$ cat src/rtl/ahb_bus_arbiter_if.sv
// AHB arbitration bundle: request/lock/transfer-type inputs and registered grant outputs.
// The master modport is the requester side; the slave modport is the arbiter side.
interface ahb_bus_arbiter_if #(
    parameter int NUM_MASTERS = 4,
    parameter int MIDX_W      = 2
);
    logic [NUM_MASTERS-1:0] HBUSREQ;
    logic [NUM_MASTERS-1:0] HLOCK;
    logic [1:0]             HTRANS;
    logic                   HREADY;
    logic [NUM_MASTERS-1:0] HGRANT;
    logic [MIDX_W-1:0]      HMASTER;
    logic                   HMASTLOCK;

    modport master (
        output HBUSREQ, HLOCK, HTRANS, HREADY,
        input  HGRANT, HMASTER, HMASTLOCK
    );

    modport slave (
        input  HBUSREQ, HLOCK, HTRANS, HREADY,
        output HGRANT, HMASTER, HMASTLOCK
    );
endinterface

$ cat src/rtl/ahb_bus_arbiter.sv
// Round-robin AHB bus arbiter with locked sequences and a bounded ownership hold counter.
// Latency: grant registered on an HREADY edge, HMASTER/HMASTLOCK follow one HREADY edge later; HREADY=0 freezes all state.
module ahb_bus_arbiter #(
    parameter int NUM_MASTERS    = 4,
    parameter int MIDX_W         = 2,
    parameter int DEFAULT_MASTER = 0,
    parameter int HOLD_MAX       = 8
) (
    input  logic               HCLK,
    input  logic               HRESET,
    ahb_bus_arbiter_if.slave   bus
);
    typedef enum logic [1:0] {PARK, OWN, LOCK} state_t;

    localparam logic [MIDX_W-1:0]      DEF_IDX   = MIDX_W'(DEFAULT_MASTER);
    localparam logic [NUM_MASTERS-1:0] DEF_GRANT = NUM_MASTERS'(1) << DEFAULT_MASTER;
    localparam logic [7:0]             HOLD_LIM  = 8'(HOLD_MAX);

    state_t                 state_q, state_d;
    logic [NUM_MASTERS-1:0] grant_q, grant_d;
    logic [MIDX_W-1:0]      owner_q, owner_d;
    logic [MIDX_W-1:0]      rr_q, rr_d;
    logic [MIDX_W-1:0]      master_q;
    logic                   mastlock_q;
    logic [7:0]             hold_q, hold_d;
    logic [MIDX_W-1:0]      pick;
    int                     scan_idx;
    logic                   any_req, others_req, owner_req, owner_lock;
    logic                   seq_boundary, rearb;

    assign any_req      = |bus.HBUSREQ;
    assign others_req   = |(bus.HBUSREQ & ~grant_q);
    assign owner_req    = bus.HBUSREQ[owner_q];
    assign owner_lock   = bus.HLOCK[owner_q];
    assign seq_boundary = (bus.HTRANS == 2'b00) || (bus.HTRANS == 2'b10);

    // Scan offsets from far to near so the nearest requester after rr_q ends up winning;
    // offset NUM_MASTERS lands on rr_q itself, which covers the sole-requester re-grant.
    always_comb begin
        pick     = rr_q;
        scan_idx = 0;
        for (int k = NUM_MASTERS; k >= 1; k--) begin
            scan_idx = int'(rr_q) + k;
            if (scan_idx >= NUM_MASTERS) scan_idx = scan_idx - NUM_MASTERS;
            if (bus.HBUSREQ[scan_idx[MIDX_W-1:0]]) pick = scan_idx[MIDX_W-1:0];
        end
    end

    always_comb begin
        state_d = state_q;
        grant_d = grant_q;
        owner_d = owner_q;
        rr_d    = rr_q;
        hold_d  = hold_q;
        rearb   = 1'b0;

        case (state_q)
            PARK: rearb = any_req;
            OWN: begin
                if (!owner_req || (hold_q == HOLD_LIM && others_req)) begin
                    rearb = 1'b1;
                end else begin
                    hold_d = (hold_q == HOLD_LIM) ? hold_q : hold_q + 8'd1;
                    if (owner_lock) state_d = LOCK;
                end
            end
            LOCK: begin
                // Only a sequence boundary with the lock released lets the bus go.
                if (!owner_lock && seq_boundary) begin
                    if (!owner_req) rearb = 1'b1;
                    else            state_d = OWN;
                end
            end
            default: state_d = PARK;
        endcase

        if (rearb) begin
            hold_d = 8'd0;
            if (any_req) begin
                grant_d = NUM_MASTERS'(1) << pick;
                owner_d = pick;
                rr_d    = pick;
                state_d = bus.HLOCK[pick] ? LOCK : OWN;
            end else begin
                grant_d = DEF_GRANT;
                owner_d = DEF_IDX;
                state_d = PARK;
            end
        end
    end

    always_ff @(posedge HCLK) begin
        if (HRESET) begin
            state_q    <= PARK;
            grant_q    <= DEF_GRANT;
            owner_q    <= DEF_IDX;
            rr_q       <= DEF_IDX;
            hold_q     <= 8'd0;
            master_q   <= DEF_IDX;
            mastlock_q <= 1'b0;
        end else if (bus.HREADY) begin
            state_q    <= state_d;
            grant_q    <= grant_d;
            owner_q    <= owner_d;
            rr_q       <= rr_d;
            hold_q     <= hold_d;
            master_q   <= owner_q;
            mastlock_q <= (state_q == LOCK);
        end
    end

    assign bus.HGRANT    = grant_q;
    assign bus.HMASTER   = master_q;
    assign bus.HMASTLOCK = mastlock_q;
endmodule

$ cat src/flat_wrapper.sv
// flat-port wrapper written by rule: the top's interface ports become plain ports
module ahb_bus_arbiter_flat 
#(
    parameter int NUM_MASTERS    = 4,
    parameter int MIDX_W         = 2,
    parameter int DEFAULT_MASTER = 0,
    parameter int HOLD_MAX       = 8
)
  (HCLK, HRESET, bus_HBUSREQ, bus_HLOCK, bus_HTRANS, bus_HREADY, bus_HGRANT, bus_HMASTER, bus_HMASTLOCK);
  ahb_bus_arbiter_if #(.NUM_MASTERS(NUM_MASTERS), .MIDX_W(MIDX_W)) bus_i ();
  input  logic HCLK;
  input  logic HRESET;
  input wire logic [$bits(bus_i.HBUSREQ)-1:0] bus_HBUSREQ;
  input wire logic [$bits(bus_i.HLOCK)-1:0] bus_HLOCK;
  input wire logic [$bits(bus_i.HTRANS)-1:0] bus_HTRANS;
  input wire logic [$bits(bus_i.HREADY)-1:0] bus_HREADY;
  output wire logic [$bits(bus_i.HGRANT)-1:0] bus_HGRANT;
  output wire logic [$bits(bus_i.HMASTER)-1:0] bus_HMASTER;
  output wire logic [$bits(bus_i.HMASTLOCK)-1:0] bus_HMASTLOCK;
  assign bus_i.HBUSREQ = bus_HBUSREQ;
  assign bus_i.HLOCK = bus_HLOCK;
  assign bus_i.HTRANS = bus_HTRANS;
  assign bus_i.HREADY = bus_HREADY;
  assign bus_HGRANT = bus_i.HGRANT;
  assign bus_HMASTER = bus_i.HMASTER;
  assign bus_HMASTLOCK = bus_i.HMASTLOCK;
  ahb_bus_arbiter #(.NUM_MASTERS(NUM_MASTERS), .MIDX_W(MIDX_W), .DEFAULT_MASTER(DEFAULT_MASTER), .HOLD_MAX(HOLD_MAX)) u_core (.HCLK(HCLK), .HRESET(HRESET), .bus(bus_i));
endmodule
$ cat config.mk
export PLATFORM = ihp-sg13g2
export DESIGN_NAME = ahb_bus_arbiter_flat
export DESIGN_NICKNAME = d
export VERILOG_FILES = /design/src/rtl/ahb_bus_arbiter_if.sv /design/src/rtl/ahb_bus_arbiter.sv /design/src/flat_wrapper.sv
export SDC_FILE = /design/constraint.sdc
export NUM_CORES = 1
export LEC_CHECK = 0
export BUFFER_PORTS_ARGS = -buffer_cell sg13g2_buf_1
export CAP_MARGIN = 20
export CORE_UTILIZATION = 45
export CTS_CLUSTER_DIAMETER = 50
export DETAILED_ROUTE_END_ITERATION = 12
export GPL_ROUTABILITY_DRIVEN = 0
export PLACE_DENSITY_LB_ADDON = 0.3
export SLEW_MARGIN = 20
export SYNTH_ARGS = -nofsm -noshare
export SYNTH_HDL_FRONTEND = slang
export SYNTH_SLANG_ARGS = --single-unit
export TNS_END_PERCENT = 1
$ cat constraint.sdc
create_clock -name HCLK -period 1.9 [get_ports HCLK]
set_input_delay 0.38 -clock HCLK [delete_from_list [all_inputs] [get_ports HCLK]]
set_output_delay 0.38 -clock HCLK [all_outputs]
set_load 0.1 [all_outputs]
==> impl.org, run 1 <==
** Outcome
- Outcome :: finished, final reports clean

** STA
- The number of max-fanout violations in the final report was 0.
- Clock skew on the completed layout was measured at 5.43 ps.
- Setup repair after global routing left no endpoint under its margin.
- Post-Route Setup TNS :: 0 ps
- The hold violation count in the final report is 0.
- Setup violations remaining at the end of the flow were counted as 0.
- F_max :: 642 MHz
- The number of slew-limit violations in the final report is 0.
- Worst-Margin Slew :: 509 ps
- Part of the cycle the worst path needs :: 81.9%
- Once routing completed, OpenROAD measured the worst setup slack at 343 ps.
- Headroom to the max-slew limit :: 79.7%
- Final critical path time including I/O delays and setup :: 1560 ps

** CTS
- CTS tree :: built
- The number of setup buffers added after CTS is 0.
- The tree is rooted in a sg13g2_buf_4.
- The H-tree was split into 2 levels.
- The number of clock buffers added by TritonCTS is 5.
- TritonCTS Sinks :: 21
- For the worst-skew pair, the clock arrives at the later sink with an insertion delay of 190 ps.
- Clock-pin slew was measured on the worst setup and hold paths at 50 ps.
- Count of hold-fix buffers inserted at cts :: 0
- In this run, post-CTS repair resized a total of 0 instances.
- The clock passes through at most 2 buffers.

** GRT
- All-Layer GR Usage :: 5.70%
- Largest net degree at the start of global routing :: 9
- GRT Metal3 Usage :: 7.87%
- Via count of the first global-routing pass :: 1,304
- The number of antenna violations at the first check in global routing came to 0.
- Global routing used 15.7% of the available Metal2 tracks.
- The layer flagged by global routing as most heavily used is Metal2.
- The first global-routing pass estimated 7.78 mm of wire.
- The total overflow left after global routing is 0.
- Global routing consumed, on the Metal4 layer, 0.360% of the routing resources.

** Pwr
- Dividing total power by cell area gives a power density of 384 nW/µm².
- IR analysis of the VDD net gives a maximum drop of 0.00253 V.
- For this design the static power due to leakage is 163 nW.
- The design draws 1.11 mW.

** Placed design
- In this run the tool buffered the top-level ports with 18 buffer cells.
- DP Worst Slack :: 163 ps
- Detailed placement HPWL :: 3.68 mm

** Finish
- Layout-stage area growth over the synthesis result :: 14.1%
- Layout Nets :: 229
- Cells fill 53.8% of the core in the end.
- Fraction of final layout cells with drive strength greater than 1 :: 5.99%
- Antenna cell count :: 0

** Synth
- By count the netlist is led by 21 x sg13g2_dfrbpq_1, 20 x sg13g2_a21oi_1, 17 x sg13g2_nor2_1, 15 x sg13g2_nand2_1, 13 x sg13g2_inv_1.
- Most area-consuming cells after synthesis :: sg13g2_dfrbpq_1 41%, sg13g2_a21oi_1 7.2%, sg13g2_nor2_1 4.9%, sg13g2_nand2_1 4.3%, sg13g2_nand2b_1 3.2%
- Post-synthesis register bit count :: 21
- Dividing the synthesized area by the synthesized cell count gives 15.2 µm².
- In this run, distinct cell masters in the synthesized netlist total 31.
- Count of synthesis-stage warnings from yosys :: 1
- Of the synthesized area, sequential elements account for 40.8%.
- Post-synthesis cell count :: 166
- Ys flop type :: sg13g2_dfrbpq_1
- Library cell with the largest summed area after synthesis :: sg13g2_dfrbpq_1
- Cell area after synthesis :: 2520 µm²
- Synth top area share :: 40.8%
- sg13g2_dfrbpq_1 is the most common cell in the netlist.

** Worst setup path
- CP Launch Type :: flip-flop
- Along the worst path, the maximum fanout reaches 8.
- Type of destination of the critical path :: flip-flop
- Data on the critical path is required at its endpoint by 1960 ps.
- Crit path arrival time :: 1620 ps
- The setup path with the least slack is of type reg -> reg.

** Min path
- The min-delay analysis places its worst path in the category reg -> reg.

** Job
- Max Cap Violations :: 0

** Route
- The routed design has 4.64 mm of wire.
- Before antenna repair, the detailed router went through 4 iterations.
- Number of remaining DRC errors :: 0
- DRT iter0 DRCs :: 111
- The count of nets left with antenna violations once routing finished came out at 0.
- For this block, the via count after detailed routing is 1,319.
- Wirelength per Cell :: 21.4 µm
- After detailed routing, the number of vias per cell comes to 6.08.

** Floorplan
- In this run the core area contains 19 standard-cell rows.
- Die area :: 12,100 µm²
- Initial Util :: 47.2%
- The region available for standard cell placement spans 5340 µm².
- In this run the count of I/O pins placed on the die edge is 20.
- The die is 110 µm tall.
- The design received a total of 0 well taps at floorplan.
- The floorplan step set the die width to 110 µm.
flip-flops by register name, summed over array words and instances, names as in the netlist:
register              count
u_core.hold_q             8
u_core.bus.HGRANT         4
u_core.bus.HMASTER        2
u_core.owner_q            2
u_core.rr_q               2
u_core.state_q            2
u_core.bus.HMASTLOCK      1
layout make-up:
cell class | count | area (µm²)
tie cells | 21 | 152
clock inverters | 3 | 16.3
clock buffers | 5 | 72.6
multi-input cells | 127 | 1340
flip-flops and latches | 21 | 1030
inverters | 13 | 70.8
repair buffers | 27 | 196
fillers | 314 | 2470
where the power goes:
group,internal [mW],switching [mW],total (mW)
registers,0.635,0.0234,0.659
clock network,0.102,0.103,0.205
logic,0.0927,0.149,0.242
total,0.830,0.275,1.11
logic make-up (layout without fill, tap and decap cells):
kind of cell	Yosys count	after routing	share of synthesized area [%]
and+or+nand+nor	77	77	28.2
AOI/OAI and AO/OA	40	40	16.0
DFF	21	21	40.8
buffers and inverters	17	48	5.76
muxes	9	9	8.28
other	1	21	0.288
xor gates and xnor gates	1	1	0.576
placed cells by master (no fill, tap or decap), drive strengths merged:
cell / n
or4: 3
tiehi: 21
mux2: 7
nand2: 16
dfrbpq: 21
a22oi: 6
mux4: 2
nor2b: 4
and2: 3
buf: 32
nor3: 6
nor2: 17
xor2: 1
nand2b: 9
inv: 16
a21oi: 21
nor4: 2
nand3b: 5
o21ai: 8
nand4: 3
a21o: 1
nand3: 7
a221oi: 4
or2: 2
worst max-delay path, cell delays in order, from the launching register on:
cell and delay, ps:
sg13g2_dfrbpq_1 260, sg13g2_mux4_1 300, sg13g2_or2_1 160, sg13g2_nor3_2 110
sg13g2_a22oi_1 90, sg13g2_buf_1 170, sg13g2_buf_1 130, sg13g2_nand3b_1 120
sg13g2_a21oi_1 90
final timing paths:
path	slack (ps)	endpoint	depth (start not counted)	from
worst max-delay path	340	u_core.bus.HGRANT[3]	8	u_core.owner_q[0]
worst max register to register	340	u_core.bus.HGRANT[3]	8	u_core.owner_q[0]
worst min-delay path	300	u_core.bus.HMASTER[0]	2	u_core.bus.HMASTER[0]
worst min register to register	300	u_core.bus.HMASTER[0]	2	u_core.bus.HMASTER[0]
routing by layer:
| layer | wire (µm) | vias to the layer above |
|---|---|---|
| Metal5 | 12 | - |
| Metal4 | 260 | 2 |
| Metal3 | 1850 | 67 |
| Metal2 | 2520 | 561 |
| Metal1 | - | 689 |
per-stage QoR:
step                hold WS, ps  instances  cell area [µm²]
floorplan                   286        186             2670
global placement            286        209             2790
detailed placement          292        209             2790
CTS                         304        217             2880
global route                333        217             2880
finish                      301        217             2880
No activity file was read; power rests on OpenSTA's default activity.
==> inputs of run 2 (changes only) <==
--- a/config.mk
+++ b/config.mk
@@ -5,6 +5,7 @@
 export SDC_FILE = /design/constraint.sdc
 export NUM_CORES = 1
 export LEC_CHECK = 0
+export ABC_AREA = 1
 export BUFFER_PORTS_ARGS = -buffer_cell sg13g2_buf_1
 export CAP_MARGIN = 20
 export CORE_UTILIZATION = 45
==> constraint.sdc (replaced) <==
create_clock -name HCLK -period 1.5 [get_ports HCLK]
set_input_delay 0.3 -clock HCLK [delete_from_list [all_inputs] [get_ports HCLK]]
set_output_delay 0.3 -clock HCLK [all_outputs]
set_load 0.1 [all_outputs]
==> run 2 against run 1 <==
  * Register-to-register slack lost 190 ps
  * Synthesized area up 6.6%
  * Setup slack got worse by 190 ps
  * First-iteration DRC count decreased by 36%
  * Wire length is 3.8% lower
  * Worst hold slack worse by 23 ps
  * Critical path depth rose by 5
  * Clock skew shrank 2.4 ps
  * Cell count increased by 22%
  * Combinational power increased to 2.9 times the previous value
  * Power grew 69%
  * Critical path type unchanged
  * Critical endpoint is now u_core.state_q[0]
  * Largest cell class unchanged
  * Largest power group unchanged
==> impl.org, run 2 <==
** Floorplan
- IO Pins :: 20 (unchanged)
- The die width is 112 µm (+2.2%).
- The area of the core is 5810 µm² (+8.7%).
- The total number of tap cells is 0 (unchanged).
- The initial cell density of the core came to 46.3% (-0.88 points).
- Die area :: 12,600 µm² (+4.5%)
- Floorplan die height :: 112 µm (+2.2%)
- Total number of placement rows :: 20 (+1)

** Pwr
- The final total power came to 1.87 mW (+69%).
- Largest voltage drop on the vdd net :: 0.00296 V (+17%)
- The power per standard cell area is 607 nW/µm² (+58%).
- Pleak :: 175 nW (+7.4%)

** STA
- RSZ-0062 raised after global routing :: false
- Number of max-slew violations in the final report :: 0 (unchanged)
- Worst-Margin Slew :: 420 ps (-88.9 ps)
- The share of the clock period used by the worst path after layout was 89.7% (+7.8 points).
- The maximum clock frequency came to 743 MHz (+16%).
- Final critical-path setup slack :: 154 ps (-189 ps)
- The worst slew margin relative to its limit was 83.2% (+3.5 points).
- The hold violation count in the final report is 0 (unchanged).
- The final setup violation count came to 0 (unchanged).
- The clock period minus final worst setup slack is 1350 ps (-211 ps).
- The clock tree skew after final layout was 3.00 ps (-2.43 ps).
- Post-Route Setup TNS :: 0 ps (unchanged)
- The number of max-fanout violations in the final report came to 0 (unchanged).

** Synth
- Library cell with the largest summed area after synthesis :: sg13g2_dfrbpq_1
- Among all flip-flop cells after synthesis, the most frequent one is sg13g2_dfrbpq_1.
- Most common cell in the synthesized netlist :: sg13g2_nand2_1
- The count of warnings emitted by yosys came to 1 (unchanged).
- Syn Area/Cell :: 12.7 µm² (-17%)
- Sorting the synthesized cells by how often they occur yields 40 x sg13g2_nand2_1, 29 x sg13g2_inv_1, 21 x sg13g2_a21oi_1, 21 x sg13g2_dfrbpq_1, 19 x sg13g2_nand3_1.
- Cell area after synthesis :: 2690 µm² (+6.6%)
- Proportion of synthesized chip area in sequential cells :: 38.3% (-2.5 points)
- The post-synthesis cell type count was 27 (-13%).
- By area the synthesized netlist is led by sg13g2_dfrbpq_1 38%, sg13g2_nand2_1 11%, sg13g2_a21oi_1 7.1%, sg13g2_nand3_1 6.4%, sg13g2_inv_1 5.9%.
- The synthesized instance count was 212 (+28%).
- Synth top area share :: 38.3% (-2.5 points)
- Post-synthesis register bit count :: 21 (unchanged)

** CTS
- The number of buffers between clock root and the deepest sink is 2 (unchanged).
- The total clock sinks is 21 (unchanged).
- The insertion delay of the later-clocked pin in the worst-skew pair was 190 ps (about the same).
- The number of buffers inserted by post-CTS setup repair is 0 (unchanged).
- CTS tree :: built
- CTS resizes :: 0 (unchanged)
- TritonCTS buffer count :: 5 (unchanged)
- The maximum level of the CTS H-tree was 2 (unchanged).
- Clock root buffer :: sg13g2_buf_4
- The clock-pin slew of the registers on the worst-case setup and hold paths was 40 ps (about the same).
- The total of hold buffers inserted after clock tree synthesis was 0 (unchanged).

** Worst setup path
- STA classifies the critical path startpoint as a flip-flop.
- Critical Path Slowest Stage Cell :: sg13g2_dfrbpq_2
- Req. time, crit path :: 1560 ps (-400 ps)
- The stage delay of the slowest cell on the critical path is 240 ps (-60 ps).
- STA classifies the critical path endpoint as a flip-flop.
- Register-to-Register Setup Slack :: 150 ps (-190 ps)
- Category of the most critical setup path :: reg -> reg
- Crit-path cells :: buf_2, nand2_1, inv_1, nor2_2, nor2_2, nor2_2, nand2_2, nand3_1, nand2_2, nand2b_1, nand3_1, nand3_1, a21oi_1
- The highest fanout seen on the critical path came to 8 (unchanged).
- Crit path arrival time :: 1410 ps (-210 ps)

** Finish
- The area of the multi-input gates is 1400 µm² (+4.3%).
- The library cell used most frequently in the layout, excluding fill and tap cells, is sg13g2_nand2_1.
- The layout net count is 276 (+21%).
- The flip-flop count of the largest register, all copies and words added is 8 (unchanged).
- Relative to the synthesized area, the layout overhead comes to 14.8%.
- The library cells used most frequently in the layout, excluding fill and tap cells, are 40 x sg13g2_nand2_1, 32 x sg13g2_inv_1, 27 x sg13g2_buf_1.
- The register cell area after layout is 1030 µm² (+0.35%).
- Top register by number of flip-flops :: u_core.hold_q
- Number of filler cells placed in the layout :: 366 (+17%)
- Antenna cell count :: 0 (unchanged)
- The proportion of layout cells with a drive suffix above 1 was 14.8% (+8.8 points).

** GRT
- The pin count of the biggest net entering global routing was 9 (unchanged).
- The first-pass GRT wire length was 7.63 mm (-1.9%).
- Overflow after GRT :: 0 (unchanged)
- The via count of the first global-routing pass was 1,422 (+9.0%).
- Number of antenna violations at the first check in global routing :: 0 (unchanged)
- The total routing resource utilization after global routing is 5.39% (-0.30 points).

** Route
- The number of vias per cell was 5.26 (-14%).
- Number of nets with antenna violations after detailed routing :: 0 (unchanged)
- The violation count after the first detailed-routing iteration came to 71 (-36%).
- The number of iterations in the first detailed-routing pass came to 4 (unchanged).
- The Metal3 wire length was 1.96 mm (+5.9%).
- The length of routed Metal4 wiring was 110 µm (-58%).
- Highest routed layer :: Metal4
- The total via count after detailed routing is 1,388 (+5.2%).
- The Metal2 routed wirelength after detailed routing came to 2.39 mm (-4.9%).
- The number of design rule violations left after detail routing is 0 (unchanged).
- Wirelength, routed :: 4.46 mm (-3.8%)
- Wirelength per Cell :: 16.9 µm (-21%)

** Placed design
- DP Worst Slack :: 42.0 ps (-121 ps)
- Detailed placement HPWL :: 3.64 mm (-1.1%)
- Count of buffers inserted at the top-level ports :: 18 (unchanged)

** Outcome
- Outcome :: finished, final reports clean

** Job
- The number of violations of the max-capacitance limit was 0 (unchanged).

** Min path
- Worst min-delay path category :: reg -> reg
run 2: cell type report:
cell class                 instances  area share [%]
multi-input combinational        151            45.3
sequential                        21            33.5
timing repair buffer              29            7.12
inverter                          34            6.29
tie                               21            4.94
clock buffer                       5            2.35
clock inverter                     3           0.529
run 2: final timing paths:
check	from	end	cells after the start
worst max-delay path	u_core.rr_q[0]	u_core.state_q[0]	13
worst min-delay path	u_core.hold_q[7]	u_core.hold_q[7]	1
worst max register to register	u_core.rr_q[0]	u_core.state_q[0]	13
worst min register to register	u_core.hold_q[7]	u_core.hold_q[7]	1
run 2: metrics by stage:
step / util [%] / hold slack (ps) / cells / cell area, µm²
CTS: 53.1 / 284 / 264 / 3080
global placement: 51.5 / 265 / 256 / 2990
detailed placement: 51.5 / 277 / 256 / 2990
finish: 53.1 / 278 / 264 / 3080
global route: 53.1 / 280 / 264 / 3080
floorplan: - / 251 / 232 / 2830
run 2: per-layer routing:
| metal | track usage, % | up-vias |
|---|---|---|
| Metal1 | - | 785 |
| Metal2 | 13.3 | 580 |
| Metal3 | 8.78 | 23 |
| Metal4 | 0 | 0 |
| Metal5 | 0 | - |
run 2: logic make-up (layout without fill, tap and decap cells):
family | count (synthesis) | in the layout | synth area share [%]
AND/OR/NAND/NOR | 109 | 109 | 36.8
AO/OA/AOI/OAI | 40 | 40 | 14.1
buffers and inverters | 39 | 71 | 9.45
flip-flops | 21 | 21 | 38.3
XOR/XNOR | 2 | 2 | 1.08
other | 1 | 21 | 0.270
run 2: worst max-delay path: cells and delay by family (launching register included):
kind | cells | cell delay [ps]
buf+inv | 2 | 170
flops | 1 | 240
simple gates | 10 | 700
compound gates | 1 | 90
run 2: report_power, final:
| part | internal, mW | switching [mW] |
|---|---|---|
| sequential | 0.866 | 0.0601 |
| clock | 0.129 | 0.125 |
| combinational | 0.238 | 0.452 |
==> inputs of run 3 (changes only) <==
--- a/config.mk
+++ b/config.mk
@@ -13,6 +13,8 @@
 export DETAILED_ROUTE_END_ITERATION = 12
 export GPL_ROUTABILITY_DRIVEN = 0
 export PLACE_DENSITY_LB_ADDON = 0.3
+export RECOVER_POWER = 100
+export REMOVE_ABC_BUFFERS = 1
 export SLEW_MARGIN = 20
 export SYNTH_ARGS = -nofsm -noshare
 export SYNTH_HDL_FRONTEND = slang
==> run 3 against run 2 <==
  * Sequential power decreased by 0.4%
  * Clock skew increased by 0.53 ps
  * Critical path type unchanged
  * First-iteration DRC count increased by 18%
  * Final area decreased by 0.12%
  * Critical path depth decreased by 1
==> impl.org, run 3 (synthesis results as in run 2) <==
** Floorplan
- Die X :: 112 µm (unchanged)
- Total number of placement rows :: 20 (unchanged)
- The die extent in y is 112 µm (unchanged).
- Tapcell Cnt :: 0 (unchanged)
- Initial Util :: 46.3% (unchanged)
- The number of ports placed on the die boundary is 20 (unchanged).
- Die area :: 12,600 µm² (unchanged)
- The area of the core is 5810 µm² (unchanged).

** Finish
- Final core utilization :: 53.1% (-0.062 points)
- Area used by multi-input combinational logic :: 1380 µm² (-1.3%)
- The number of fill cells came to 369 (+0.82%).
- The proportion of layout cells with a drive suffix above 1 was 12.7% (-2.0 points).
- The filler-free cell count of the finished design is 267 (+1.1%).
- Number of flip-flops under the largest register name :: 8 (unchanged)
- Most common library cell in the layout ignoring fill and taps :: sg13g2_nand2_1
- Layout Nets :: 279 (+1.1%)
- Antenna cell count :: 0 (unchanged)
- Most frequent cells in the layout :: 42 x sg13g2_nand2_1, 32 x sg13g2_inv_1, 31 x sg13g2_buf_1
- Ranked by flip-flop count, first place goes to u_core.hold_q.
- Final Cell Area :: 3080 µm² (-0.12%)
- Area of all sequential standard cells :: 1030 µm² (unchanged)
- Layout-stage area growth over the synthesis result :: 14.7%

** Route
- Routed length on Metal2 :: 2.28 mm (-4.6%)
- Number of nets with antenna violations after detailed routing :: 0 (unchanged)
- In this run the top signal layer used is Metal4.
- Via count :: 1,381 (-0.50%)
- Routed wire length on Metal4 :: 66 µm (-40%)
- Vias per std cell :: 5.17 (-1.6%)
- DR pass1 iterations :: 5 (+1)
- The detail-routed net length per standard cell was 16.3 µm (-3.3%).
- Metal3 Wirelength :: 2.01 mm (+2.9%)
- Number of remaining DRC errors :: 0 (unchanged)
- Wirelength, routed :: 4.36 mm (-2.2%)
- DRT iter0 DRCs :: 84 (+18%)

** STA
- The number of max-fanout violations in the final report was 0 (unchanged).
- The minimum hold slack is 274 ps (-4.17 ps).
- The setup TNS was 0 ps (unchanged).
- The hold violation count in the final report was 0 (unchanged).
- The final setup violation count is 0 (unchanged).
- The clock tree skew after final layout came to 3.52 ps (+0.527 ps).
- Final critical path time including I/O delays and setup :: 1320 ps (-21.5 ps)
- The final worst setup slack was 176 ps (+21.5 ps).
- F_max :: 755 MHz (+1.6%)
- The worst slew margin relative to its limit was 83.1% (-0.14 points).
- RSZ-0062 raised after global routing :: false
- The number of slew-limit violations in the final report came to 0 (unchanged).
- The share of the clock period used by the worst path after layout is 88.3% (-1.4 points).
- Worst-Margin Slew :: 423 ps (+3.48 ps)

** GRT
- Wire length of the first global-routing pass :: 7.44 mm (-2.5%)
- The total routing resource utilization after global routing is 5.18% (-0.22 points).
- The via count of the first global-routing pass is 1,421 (-0.070%).
- The leftover overflow at the end of global routing is 0 (unchanged).
- Number of antenna violations at the first check in global routing :: 0 (unchanged)
- Largest net degree at the start of global routing :: 9 (unchanged)

** Worst setup path
- Highest net fanout along the worst path :: 8 (unchanged)
- Crit path arrival time :: 1390 ps (-20 ps)
- Req. time, crit path :: 1560 ps (about the same)
- STA classifies the critical path endpoint as a flip-flop.
- Critical Path Slowest Stage Cell :: sg13g2_dfrbpq_2
- The stage delay of the slowest cell on the critical path is 230 ps (about the same).
- The number of cells traversed by the worst register-to-register path came to 12 (-1).
- The most numerous cell type found on the critical path is sg13g2_nand2_2.
- The critical path is of the reg -> reg type.
- Cell family contributing the most delay on the critical path :: simple AND/OR/NAND/NOR gates
- The number of buffer and inverter stages on the critical path was 2 (unchanged).
- The critical path depth is 12 (-1).
- CP Launch Type :: flip-flop
- The setup slack of the worst register-to-register path is 180 ps (+20 ps).
- The signal on the critical path passes through buf_1, xor2_1, nor2_2, nor2_2, nand2_2, nand2_1, nand2_1, nand2_2, nand2_2, nor2_1, inv_1, a21oi_1.

** CTS
- The clock-pin slew of the registers on the worst-case setup and hold paths was 40 ps (about the same).
- In this run the clock root is driven by a sg13g2_buf_4.
- Source-to-sink clock delay at the later pin of the worst-skew pair :: 190 ps (about the same)
- The maximum level of the CTS H-tree was 2 (unchanged).
- Longest Clk Path Bufs :: 2 (unchanged)
- The total clock sinks was 21 (unchanged).
- TritonCTS buffer count :: 5 (unchanged)
- Count of hold-fix buffers inserted at cts :: 0 (unchanged)
- CTS tree :: built

** Job
- The number of violations of the max-capacitance limit was 0 (unchanged).

** Min path
- Number of cells traversed by the worst hold path :: 1 (unchanged)
- Worst min-delay path category :: reg -> reg

** Placed design
- The total cell area at the placement stage came to 3010 µm² (+0.73%).
- Placed cell count :: 258 (+0.78%)
- DP Worst Slack :: 37.4 ps (-4.65 ps)
- The number of I/O port buffers came to 18 (unchanged).
- Detailed placement HPWL :: 3.59 mm (-1.3%)

** Pwr
- The standby leakage power was 175 nW (about the same).
- Power Density :: 606 nW/µm² (about the same)
- The worst IR drop on VDD came to 0.00463 V (+56%).
- Overall Power :: 1.87 mW (-0.15%)

** Outcome
- Outcome :: finished, final reports clean
run 3: worst paths after layout:
kind	end	startpoint
setup reg to reg	u_core.rr_q[0]	u_core.rr_q[0]
hold reg to reg	u_core.hold_q[7]	u_core.hold_q[7]
hold / removal	u_core.hold_q[7]	u_core.hold_q[7]
setup / recovery	u_core.rr_q[0]	u_core.rr_q[0]
run 3: final cells by class:
| type | count | area share [%] |
|---|---|---|
| clock inverters | 3 | 0.530 |
| repair buffers | 32 | 7.60 |
| tie cells | 21 | 4.95 |
| multi-input cells | 151 | 44.8 |
| flip-flops and latches | 21 | 33.5 |
| inverters | 34 | 6.30 |
| clock buffers | 5 | 2.36 |
run 3: per-layer routing:
| layer | global-route usage, % | vias to the layer above |
|---|---|---|
| Metal3 | 8.67 | 16 |
| Metal1 | - | 795 |
| Metal2 | 12.5 | 570 |
| Metal4 | 0 | 0 |
| Metal5 | 0 | - |
run 3: worst register-to-register path: cells and delay by family (launching register included):
kind	cells	stage delay [ps]
AND/OR/NAND/NOR	8	590
flip-flops	1	230
buffers and inverters	2	190
XOR/XNOR	1	130
AO/OA/AOI/OAI	1	70
run 3: what timing repair did:
item / CTS / global route
endpoints found under the setup margin: 0 / 7
gates resized for setup: 0 / 2
setup buffers: 0 / 1
run 3: power breakdown:
group	internal, mW	switching [mW]
logic	0.242	0.448
clock network	0.129	0.127
registers	0.866	0.0564
